[config.mk]
export PLATFORM = asap7
export DESIGN_NAME = instr_fetch_unit
export DESIGN_NICKNAME = d
export VERILOG_FILES = /design/src/rtl/instr_fetch_unit.sv
export SDC_FILE = /design/constraint.sdc
export NUM_CORES = 1
export LEC_CHECK = 0
export BUFFER_PORTS_ARGS = -buffer_cell BUFx2_ASAP7_75t_R
export CORE_MARGIN = 1.2
export CORE_UTILIZATION = 62
export CORNER = TC
export CTS_BUF_LIST = BUFx4_ASAP7_75t_R
export CTS_CLUSTER_SIZE = 25
export DETAILED_ROUTE_END_ITERATION = 6
export PLACE_DENSITY = 0.87
export SKIP_CTS_REPAIR_TIMING = 1
export SLEW_MARGIN = 0
export SYNTH_ARGS = -nofsm -noshare
export SYNTH_HDL_FRONTEND = slang
export SYNTH_SLANG_ARGS = --single-unit
[constraint.sdc]
# times in ps, capacitances in fF
create_clock -name clk -period 961 [get_ports clk]
set_clock_uncertainty 15 [all_clocks]
set_input_delay 96.1 -clock clk [delete_from_list [all_inputs] [get_ports clk]]
set_output_delay 96.1 -clock clk [all_outputs]
set_load 5 [all_outputs]
[src/rtl/instr_fetch_unit.sv]
// -----------------------------------------------------------------------------
// instr_fetch_unit
//
// Purpose:
//   Fetch stage in front of decode and the control unit. It holds the PC and
//   issues one word-aligned 32-bit fetch at a time to instruction memory over a
//   valid/ready request channel. At most one request is outstanding. Returned
//   words are buffered with their PC in a small registered FIFO and presented
//   to decode over a valid/ready interface. A taken-branch redirect from
//   execute reloads the PC, flushes the FIFO and discards any in-flight
//   response.
//
// Parameters:
//   RESET_PC    PC loaded on reset
//   FIFO_DEPTH  instruction buffer entries (power of 2, >= 2)
//
// Ports:
//   clk, rst                   single rising-edge clock, synchronous active-high reset
//   imem_req_valid/_addr/_ready  fetch request channel to instruction memory
//   imem_resp_valid/_data      fetch response (>= 1 cycle after acceptance)
//   redirect_valid/_pc         taken branch/jump target (bits [1:0] ignored)
//   if_valid/_ready            decode handshake on the FIFO head
//   if_instr/_pc/_opcode       head instruction, its PC and opcode (0 when empty)
//
// Configuration:
//   IFU_PERF_CNT_EN  when defined, adds fetch_count (instructions popped by
//                    decode) and flush_count (redirect cycles); both wrap mod 2^32.
// -----------------------------------------------------------------------------
module instr_fetch_unit #(
    parameter logic [31:0] RESET_PC   = 32'h0000_0000,
    parameter int          FIFO_DEPTH = 2
) (
    input  logic        clk,
    input  logic        rst,
    output logic        imem_req_valid,
    output logic [31:0] imem_req_addr,
    input  logic        imem_req_ready,
    input  logic        imem_resp_valid,
    input  logic [31:0] imem_resp_data,
    input  logic        redirect_valid,
    input  logic [31:0] redirect_pc,
    output logic        if_valid,
    input  logic        if_ready,
    output logic [31:0] if_instr,
    output logic [31:0] if_pc,
    output logic [6:0]  if_opcode
`ifdef IFU_PERF_CNT_EN
    ,
    output logic [31:0] fetch_count,
    output logic [31:0] flush_count
`endif
);

    localparam int PTR_W = (FIFO_DEPTH > 1) ? $clog2(FIFO_DEPTH) : 1;
    localparam int CNT_W = $clog2(FIFO_DEPTH + 1);

    typedef enum logic [1:0] {
        S_REQ  = 2'd0,
        S_WAIT = 2'd1,
        S_DROP = 2'd2
    } state_t;

    state_t             state_q, state_d;
    logic [31:0]        pc_q, pc_d;
    logic [PTR_W-1:0]   wr_ptr_q, wr_ptr_d;
    logic [PTR_W-1:0]   rd_ptr_q, rd_ptr_d;
    logic [CNT_W-1:0]   count_q, count_d;
    logic [31:0]        fifo_instr_q [FIFO_DEPTH];
    logic [31:0]        fifo_pc_q    [FIFO_DEPTH];

    logic               req_fire;
    logic               push;
    logic               pop;

    // Requests are only offered with a free FIFO slot (credit), so a push can
    // never overflow; a redirect suppresses the request for that cycle since
    // the address is about to change.
    assign imem_req_valid = !rst && (state_q == S_REQ) &&
                            (count_q < CNT_W'(FIFO_DEPTH)) && !redirect_valid;
    assign imem_req_addr  = rst ? 32'h0 : pc_q;
    assign req_fire       = imem_req_valid && imem_req_ready;

    assign if_valid  = !rst && (count_q != '0);
    assign if_instr  = if_valid ? fifo_instr_q[rd_ptr_q] : 32'h0;
    assign if_pc     = if_valid ? fifo_pc_q[rd_ptr_q]    : 32'h0;
    assign if_opcode = if_instr[6:0];
    assign pop       = if_valid && if_ready;

    always_comb begin
        state_d = state_q;
        pc_d    = pc_q;
        push    = 1'b0;
        case (state_q)
            S_REQ: begin
                if (req_fire) state_d = S_WAIT;
            end
            S_WAIT: begin
                if (imem_resp_valid) begin
                    state_d = S_REQ;
                    // A response coinciding with a redirect belongs to the
                    // wrong path and is dropped.
                    if (!redirect_valid) begin
                        push = 1'b1;
                        pc_d = pc_q + 32'd4;
                    end
                end else if (redirect_valid) begin
                    // Response still owed by memory; swallow it in S_DROP.
                    state_d = S_DROP;
                end
            end
            S_DROP: begin
                if (imem_resp_valid) state_d = S_REQ;
            end
            default: state_d = S_REQ;
        endcase
        if (redirect_valid) pc_d = redirect_pc & ~32'h3;
    end

    // Flush wins over any push or pop in the same cycle.
    always_comb begin
        wr_ptr_d = wr_ptr_q;
        rd_ptr_d = rd_ptr_q;
        count_d  = count_q;
        if (redirect_valid) begin
            wr_ptr_d = '0;
            rd_ptr_d = '0;
            count_d  = '0;
        end else begin
            if (push) wr_ptr_d = wr_ptr_q + PTR_W'(1);
            if (pop)  rd_ptr_d = rd_ptr_q + PTR_W'(1);
            case ({push, pop})
                2'b10:   count_d = count_q + CNT_W'(1);
                2'b01:   count_d = count_q - CNT_W'(1);
                default: count_d = count_q;
            endcase
        end
    end

    always_ff @(posedge clk) begin
        if (rst) begin
            state_q  <= S_REQ;
            pc_q     <= RESET_PC;
            wr_ptr_q <= '0;
            rd_ptr_q <= '0;
            count_q  <= '0;
        end else begin
            state_q  <= state_d;
            pc_q     <= pc_d;
            wr_ptr_q <= wr_ptr_d;
            rd_ptr_q <= rd_ptr_d;
            count_q  <= count_d;
        end
    end

    // Buffer storage carries data only; occupancy is tracked by count_q.
    always_ff @(posedge clk) begin
        if (push) begin
            fifo_instr_q[wr_ptr_q] <= imem_resp_data;
            fifo_pc_q[wr_ptr_q]    <= pc_q;
        end
    end

`ifdef IFU_PERF_CNT_EN
    logic [31:0] fetch_count_q, fetch_count_d;
    logic [31:0] flush_count_q, flush_count_d;

    // A pop in a redirect cycle is squashed by the flush, so it is not counted.
    always_comb begin
        fetch_count_d = fetch_count_q;
        flush_count_d = flush_count_q;
        if (pop && !redirect_valid) fetch_count_d = fetch_count_q + 32'd1;
        if (redirect_valid)         flush_count_d = flush_count_q + 32'd1;
    end

    always_ff @(posedge clk) begin
        if (rst) begin
            fetch_count_q <= 32'h0;
            flush_count_q <= 32'h0;
        end else begin
            fetch_count_q <= fetch_count_d;
            flush_count_q <= flush_count_d;
        end
    end

    assign fetch_count = rst ? 32'h0 : fetch_count_q;
    assign flush_count = rst ? 32'h0 : flush_count_q;
`endif

endmodule
==> results_dict.tcl, run 1 <==
set metrics [dict create \
    status "complete, no violations" \
    fillers 1006 \
    critPathTopFamily "flip-flops" \
    r2r_setup_slack_ps 469 \
    synth_top_area_share_pct 39.7 \
    yosys.area.top_type "DFFHQNx1" \
    ys_types 33 \
    routedWlPerCell_um 1.97 \
    die_w_um 16.2 \
    arrival_ps 447 \
    port_buffers 168 \
    path_clk_slew_ps 27 \
    tritoncts "done" \
    routed_wl_mm 2.29 \
    synth_cells 955 \
    drc 0 \
    rows 50 \
    holdCritPathClass "input pin to flip-flop" \
    core_area_um2 186 \
    area_delta_synth_final_pct 9.48 \
    hold_depth 3 \
    grt_pass1_vias 7775 \
    synth-main-ff-cell "DFFHQNx1" \
    slowest_delay_ps 149 \
    synth-simple-area-share_pct 27.4 \
    postSynthAreaPerCell_um2 0.124 \
    vdd_ir_drop_max_mv 1.15 \
    finalCriticalPeriod_ps 558 \
    yosysWarnings 1 \
    hold_violations 0 \
    end_kind "output port" \
    start_util_pct 63.7 \
    fp.dieH_um 16.2 \
    numCtsBuffers 17 \
    instances_no_fill 1164 \
    startpoint_type "flip-flop" \
    antenna_left 0 \
    total_power_mw 0.442 \
    drt-pass1-iter-count 4 \
    hpwl_mm 1.60 \
    die_area_um2 263 \
    timing.rr.end "fifo_instr_q[1][14]" \
    clock_sinks 161 \
    synth-compound-area-share_pct 22.4 \
    fin_crit_sh_pct 58.1 \
    insertion_delay_ps 76 \
    synth_comb_area_leader "simple AND/OR/NAND/NOR gates" \
    rsz0062_at_grt "false" \
    antenna_cells 0 \
    worst_hold_path.endpoint "pc_q[3]" \
    synthAdderAreaFrac_pct 0 \
    synth-seq-cells 161 \
    synth_async_sr_flop_share_pct 0 \
    drive_gt1_share_pct 39.1 \
    yosysSeqAreaShare_pct 39.7 \
    cp_cell_sequence "BUFx3, NAND2x1, OA211x2, BUFx2" \
    final_util_pct 69.7 \
    via_count 8419 \
    dp_cells 1132 \
    crit_type "flip-flop to output port" \
    nets 1121 \
    setup_violations 0 \
    cp_slowest_cell "DFFHQNx3" \
    cts_root_buffer "BUFx4" \
    clk_path_buf_depth 2 \
    track_usage_pct 10.6 \
    avgViaCountPerCell 7.23 \
    grt-ovfl-total 0 \
    grt_pass1_wl_mm 3.67 \
    hold_ws_ps 25.0 \
    critPathMaxFanout 77 \
    setup_tns_ps 0 \
    gp_congestion 0.563 \
    dr.first_iter.drc_count 252 \
    maxCapViolations 0 \
    p_per_area_mw_per_mm2 3410 \
    grt_max_degree 78 \
    htree_levels 4 \
    maxSlewHeadroom_pct 13.9 \
    netlist_area_um2 118 \
    crit-reg2reg-launch "state_q[1]" \
    maxSlewViolCount 0 \
    required_ps 850 \
    r2r_cells 6 \
    io_pins 175 \
    fmax_mhz 1790 \
    synthTopCellsByArea "DFFHQNx1, NAND2x1, OA211x2, NOR2x1, BUFx2" \
    power.static_leakage_nw 120 \
    worstMarginPinSlew_ps 276 \
    synth-xor-area-share_pct 1.35 \
    crit_buf_inv 2 \
    hp-start "redirect_pc[3]" \
]
-- synth_stat cells, types with 17 or more instances --
cell type,n
AND3x1,17
AO21x1,71
AND2x2,69
OR4x1,19
AOI21x1,31
NAND2x1,105
BUFx2,94
OR3x1,33
NOR2x1,85
OA211x2,66
OA21x2,48
INVx1,75
DFFHQNx1,161
-- tightest hold or removal path, delay by kind of cell --
kind,cells,cell delay [ps]
AND/OR/NAND/NOR,1,10
buffers and inverters,1,16
AO/OA/AOI/OAI,1,10
-- per-layer routing --
metal  vias to the layer above  wire length, um  global-route usage (%)
M7                           -                0                       0
M3                         529             1080                    20.9
M2                        4425              872                    24.1
M1                        3369                -                       -
M6                           0                0                       0
M5                           0               77                    2.91
M4                          96              259                    3.48
-- worst max path at each step --
stage / from / end / slack, ps / cells past startpoint
after global routing: flip-flop / if_instr[4] / 376 / 4
after global placement: redirect_valid / fifo_instr_q[0][29] / 372 / 6
after floorplan: rst / if_opcode[2] / 580 / 5
after CTS: flip-flop / if_instr[1] / 407 / 4
final: flip-flop / if_opcode[3] / 403 / 4
after detailed placement: redirect_valid / fifo_instr_q[0][29] / 367 / 6
-- through the flow --
stage | area (um^2) | worst slack, ps
after global routing | 130 | 376
final | 130 | 403
after detailed placement | 127 | 367
after global placement | 127 | 372
after CTS | 130 | 407
after floorplan | 119 | 580
-- where the power goes --
| part | total, mW | internal, mW | switching, mW |
|---|---|---|---|
| combinational | 0.0713 | 0.0416 | 0.0296 |
| sequential | 0.262 | 0.237 | 0.0245 |
| clock | 0.109 | 0.0399 | 0.0690 |
| total | 0.442 | 0.319 | 0.123 |
-- layout make-up --
type	instances	area (um^2)	area share [%]
clock buffer	19	1.94	1.50
clock inverter	13	0.904	0.697
inverter	75	3.28	2.53
multi-input combinational	619	60.6	46.8
sequential	161	47.0	36.2
tap	100	2.92	2.25
tie	4	0.175	0.135
timing repair buffer	173	12.8	9.88
-- sequential cells by signal (all words and copies together), names as in the netlist, named ones only --
signal / flops
fifo_pc_q: 60
state_q: 2
count_q: 2
rd_ptr_q: 1
pc_q: 30
fifo_instr_q: 64
wr_ptr_q: 1
-- kinds of logic (layout without fill, tap and decap cells) --
logic type | count (synthesis) | after routing
and+or+nand+nor | 361 | 361
AOI/OAI and AO/OA | 248 | 248
buffers and inverters | 174 | 280
DFF | 161 | 161
xor gates and xnor gates | 10 | 10
other | 1 | 4
-- cell usage in the layout (no fill, tap or decap), types with 9 or more instances in the layout --
| master | synthesis | routed |
|---|---|---|
| AND2x2 | 69 | 69 |
| OR2x2 | 14 | 14 |
| AND3x1 | 17 | 17 |
| BUFx2 | 94 | 168 |
| AO32x1 | 9 | 9 |
| OR3x1 | 33 | 33 |
| AO21x1 | 71 | 71 |
| OA211x2 | 66 | 66 |
| OR4x1 | 19 | 19 |
| DFFHQNx1 | 161 | 160 |
| OA21x2 | 48 | 48 |
| NAND2x1 | 105 | 105 |
| BUFx4 | 0 | 19 |
| NOR2x1 | 85 | 85 |
| OAI21x1 | 9 | 9 |
| AOI21x1 | 31 | 31 |
| INVx1 | 75 | 75 |
Note: power is estimated with default switching activity, not from simulation.
==> inputs of run 2 (changes only) <==
Settings changed: CORE_UTILIZATION 62 to 52, PLACE_DENSITY 0.87 to 0.78.
Clock period 961 ps to 470 ps, I/O delays scaled along.
==> run 2 against run 1 <==
Compared with the run above:
- hold slack got worse by 22 ps
- global-route usage down 1.2 points
- die area is 16% higher
- cell count increased by 10%
- non-clock buffer count increased by 107
- clock-buffer cell count is 2 higher
- sequential share of layout area decreased by 2.2 points
- highest routed layer unchanged
==> results_dict.tcl, run 2 (synthesis gave the netlist of run 1 again) <==
set metrics [dict create \
    routed_wl_mm 2.48 \
    worstMarginPinSlew_ps 231 \
    drt-pass1-iter-count 4 \
    p_per_area_mw_per_mm2 6710 \
    use_m2_pct 21.8 \
    required_ps 408 \
    rows 55 \
    cp_cell_sequence "BUFx10, OA211x2, BUFx2" \
    drc 0 \
    hpwl_mm 1.68 \
    setup_ws_ps 57.1 \
    avgViaCountPerCell 6.96 \
    via_count 8921 \
    critPathTopFamily "flip-flops" \
    cts_root_buffer "BUFx4" \
    dr.first_iter.drc_count 262 \
    fin_crit_sh_pct 87.8 \
    gr-max-usage-layer "M2" \
    port_buffers 168 \
    holdCritPathClass "input pin to flip-flop" \
    wl_m3_mm 1.19 \
    dp_cells 1152 \
    use_m3_pct 18.3 \
    reg_top3 "fifo_instr_q: 64 flops, fifo_pc_q: 60 flops, pc_q: 30 flops" \
    fp.dieH_um 17.5 \
    grt_pass1_vias 7570 \
    use_m4_pct 3.70 \
    hold_violations 0 \
    regMostFlops "fifo_instr_q" \
    grt_max_degree 89 \
    vdd_ir_drop_max_mv 2.35 \
    fillers 1234 \
    largest_register_ffs 64 \
    critPathMaxFanout 50 \
    area_delta_synth_final_pct 16.7 \
    setup_tns_ps 0 \
    final_common_cell "BUFx2" \
    io_pins 175 \
    drive_gt1_share_pct 44.7 \
    status "complete, no violations" \
    dr_wl_m4_um 267 \
    final_cell_mix "BUFx2, DFFHQNx1, NAND2x1, NOR2x1, INVx1" \
    die_w_um 17.5 \
    clk_path_buf_depth 2 \
    grt_pass1_wl_mm 3.75 \
    nets 1228 \
    cp_slowest_cell "DFFHQNx3" \
    tritoncts "done" \
    arrival_ps 351 \
    finalCriticalPeriod_ps 413 \
    wl_m2_um 958 \
    maxCapViolations 0 \
    end_kind "output port" \
    pre_cts_slack_ps 92.4 \
    die_area_um2 306 \
    r2r_setup_slack_ps 87 \
    grt-ovfl-total 0 \
    htree_levels 4 \
    power_frac_seq_pct 57.7 \
    crit_buf_inv 2 \
    startpoint_type "flip-flop" \
    crit_type "flip-flop to output port" \
    final_util_pct 61.9 \
    maxSlewViolCount 0 \
    start_util_pct 53.1 \
    core_area_um2 223 \
    slowest_delay_ps 120 \
    clock_sinks 161 \
    antenna_left 0 \
    p_sw_mw 0.257 \
    routedWlPerCell_um 1.93 \
    clkPwrFrac_pct 24.9 \
    instances_no_fill 1281 \
    p_sw_share_pct 27.7 \
    fmax_mhz 2420 \
    maxSlewHeadroom_pct 27.9 \
    path_clk_slew_ps 26 \
    antenna_cells 0 \
    insertion_delay_ps 77 \
    setup_violations 0 \
    track_usage_pct 9.39 \
    internal_power_mw 0.669 \
    power.static_leakage_nw 129 \
    combPwrFrac_pct 17.4 \
    hold_ws_ps 2.80 \
    gp_congestion 0.531 \
    rsz0062_at_grt "false" \
    numCtsBuffers 17 \
]
## run 2: cell count changes in the layout (fill, tap and decap cells not counted), moves of 2 or more
cell	previous run	this run
BUFx3	3	12
BUFx4	19	21
BUFx2	168	265
INVx5	0	2
INVx2	7	4
INVx4	4	2
## run 2: worst reg2reg max path, stage by stage, from the launching register on
cell and delay [ps]:
DFFHQNx1 81, OR5x1 66, OR4x1 83, BUFx3 47, NOR2x1 18, AND5x1 44
OR3x1 18
## run 2: worst paths after layout
path                            cells past startpoint              from                to
worst min-delay path                                4   redirect_pc[28]          pc_q[28]
worst max register to register                      6           pc_q[3]          pc_q[16]
worst min register to register                      1  fifo_pc_q[0][11]  fifo_pc_q[0][11]
worst max-delay path                                3         flip-flop      if_opcode[2]
## run 2: area by class of cell
| type | instances | area (um^2) | share of cell area (%) |
|---|---|---|---|
| inverters | 75 | 3.28 | 2.38 |
| tie cells | 4 | 0.175 | 0.127 |
| clock buffers | 21 | 2.14 | 1.55 |
| clock inverters | 11 | 0.831 | 0.602 |
| flip-flops and latches | 161 | 47.0 | 34.0 |
| multi-input cells | 619 | 60.6 | 43.9 |
| repair buffers | 280 | 20.9 | 15.1 |
| well taps | 110 | 3.21 | 2.32 |
## run 2: metal layers
metal	vias to the layer above	part of all wire, %
M7	-	0
M6	0	0
M5	0	2.6
M4	91	11
M3	517	48
M2	4730	39
M1	3583	-
## run 2: per-stage QoR
stage	area (um^2)	power, mW
floorplan	119	0.675
global placement	128	0.695
detailed placement	128	0.698
CTS	131	0.916
global route	138	0.954
finish	138	0.927
## run 2: power by group through the flow
stage / Clock (mW) / Combinational (mW) / Sequential (mW)
global placement: 0 / 0.145 / 0.550
floorplan: 0 / 0.134 / 0.540
global route: 0.245 / 0.170 / 0.538
detailed placement: 0 / 0.147 / 0.551
finish: 0.231 / 0.162 / 0.534
CTS: 0.234 / 0.148 / 0.534
==> inputs of run 3 (changes only) <==
--- a/config.mk
+++ b/config.mk
@@ -7,2 +7,3 @@
 export LEC_CHECK = 0
+export ABC_CLOCK_PERIOD_IN_PS = 470
 export BUFFER_PORTS_ARGS = -buffer_cell BUFx2_ASAP7_75t_R
@@ -16,3 +17,3 @@
 export SKIP_CTS_REPAIR_TIMING = 1
-export SLEW_MARGIN = 0
+export SLEW_MARGIN = 20
 export SYNTH_ARGS = -nofsm -noshare
--- a/constraint.sdc
+++ b/constraint.sdc
@@ -5,2 +5,2 @@
 set_output_delay 47 -clock clk [all_outputs]
-set_load 5 [all_outputs]
+set_load 2 [all_outputs]
==> run 3 against run 2 <==
Compared with the run above:
- first-iteration DRC count up 29%
- global-route usage about the same
- non-clock buffer count down 2
- design area shrank 0.15%
- sequential power is essentially flat
- register-to-register slack barely moved
- core utilization is 0.091 points lower
- hold slack improved by 1.6 ps
- maximum frequency rose by 0.35%
- combinational power is 4% lower
- critical path type unchanged
- largest cell class unchanged
- largest power group unchanged
- highest routed layer unchanged
==> results_dict.tcl, run 3 (synthesis gave the netlist of run 1 again) <==
set metrics [dict create \
    status "complete, no violations" \
    setup_violations 0 \
    port_buffers 168 \
    reg_top3 "fifo_instr_q: 64 flops, fifo_pc_q: 60 flops, pc_q: 30 flops" \
    start_util_pct 53.1 \
    p_per_area_mw_per_mm2 6690 \
    fp.dieH_um 17.5 \
    slowest_delay_ps 79 \
    timing.rr.end "pc_q[16]" \
    final_cell_mix "BUFx2, DFFHQNx1, NAND2x1, NOR2x1, INVx1" \
    fmax_mhz 2430 \
    rsz0062_at_grt "false" \
    cp_cell_sequence "AOI21x1, BUFx3, OA211x2, BUFx2" \
    drc 0 \
    startpoint_type "flip-flop" \
    numCtsBuffers 17 \
    path_clk_slew_ps 26 \
    finalCriticalPeriod_ps 411 \
    critPathLaunch "count_q[1]" \
    area_delta_synth_final_pct 16.5 \
    cp_slowest_cell "DFFHQNx1" \
    drt-pass1-iter-count 5 \
    grt_pass1_wl_mm 3.76 \
    die_area_um2 306 \
    regMostFlops "fifo_instr_q" \
    maxCapViolations 0 \
    routedWlPerCell_um 1.92 \
    setup_tns_ps 0 \
    insertion_delay_ps 75 \
    htree_levels 4 \
    tritoncts "done" \
    grt-ovfl-total 0 \
    via_count 8879 \
    routed_wl_mm 2.46 \
    vdd_ir_drop_max_mv 2.29 \
    core_area_um2 223 \
    crit_cells 4 \
    arrival_ps 349 \
    r2r_cells 6 \
    cts_root_buffer "BUFx4" \
    crit_end "if_opcode[2]" \
    clk_path_buf_depth 2 \
    gp_congestion 0.532 \
    crit_type "flip-flop to output port" \
    end_kind "output port" \
    antenna_cells 0 \
    r2r_setup_slack_ps 89 \
    track_usage_pct 9.38 \
    worstMarginPinSlew_ps 213 \
    nets 1226 \
    critPathTopFamily "compound AO/OA/AOI/OAI gates" \
    avgViaCountPerCell 6.94 \
    hold_violations 0 \
    crit-reg2reg-launch "pc_q[3]" \
    required_ps 408 \
    dr.first_iter.drc_count 337 \
    grt_max_degree 87 \
    antenna_left 0 \
    clock_sinks 161 \
    grt_pass1_vias 7686 \
    holdCritPathClass "input pin to flip-flop" \
    fin_crit_sh_pct 87.5 \
    drive_gt1_share_pct 44.6 \
    fin_area_um2 138 \
    final_common_cell "BUFx2" \
    die_w_um 17.5 \
    critPathMaxFanout 28 \
    rows 55 \
    place_area_um2 128 \
    power.static_leakage_nw 129 \
    crit_buf_inv 2 \
    hpwl_mm 1.66 \
    largest_register_ffs 64 \
    maxSlewViolCount 0 \
    maxSlewHeadroom_pct 33.4 \
    io_pins 175 \
]
-- run 3: worst min path at each step --
stage | to | from | cells after the start
6_report | pc_q[28] | redirect_pc[28] | 4
5_1_grt | pc_q[8] | redirect_pc[8] | 5
4_1_cts | pc_q[5] | redirect_pc[5] | 3
3_5_place_dp | fifo_pc_q[0][17] | fifo_pc_q[0][17] | 1
3_3_place_gp | fifo_pc_q[0][14] | fifo_pc_q[0][14] | 1
2_1_floorplan | fifo_pc_q[0][4] | fifo_pc_q[0][4] | 1
-- run 3: metrics by stage --
stage	instances	hold slack [ps]	setup slack (ps)	total power, mW	util (%)
3_5_place_dp	1153	40.0	91.9	0.693	57.4
4_1_cts	1185	-27.5	56.2	0.913	58.8
6_report	1279	4.39	58.5	0.922	61.9
5_1_grt	1279	0.190	37.7	0.951	61.9
2_1_floorplan	958	38.5	145	0.670	-
3_3_place_gp	1153	39.5	92.8	0.690	57.4
-- run 3: metal layers --
| metal | track usage [%] | routed length (um) |
|---|---|---|
| M7 | 0 | 0 |
| M5 | 2.46 | 71 |
| M2 | 22.5 | 948 |
| M3 | 17.8 | 1160 |
| M4 | 3.24 | 280 |
| M6 | 0 | 0 |
-- run 3: cell type report --
| class | instances | area [um^2] |
|---|---|---|
| sequential | 161 | 47.0 |
| clock inverter | 11 | 0.816 |
| clock buffer | 21 | 2.14 |
| multi-input combinational | 619 | 60.6 |
| tap | 110 | 3.21 |
| tie | 4 | 0.175 |
| inverter | 75 | 3.28 |
| fill | 1227 | 85.0 |
| timing repair buffer | 278 | 20.7 |
-- run 3: where the power goes --
group	internal, mW	leakage (nW)	switching [mW]	total [mW]
Sequential	0.485	36.6	0.0493	0.534
Combinational	0.0954	88.8	0.0608	0.156
Clock	0.0888	3.38	0.143	0.231
-- run 3: tightest hold or removal path: stages --
cell and delay [ps]:
BUFx2 15, NAND2x1 11, OAI22x1 9, OR3x1 28
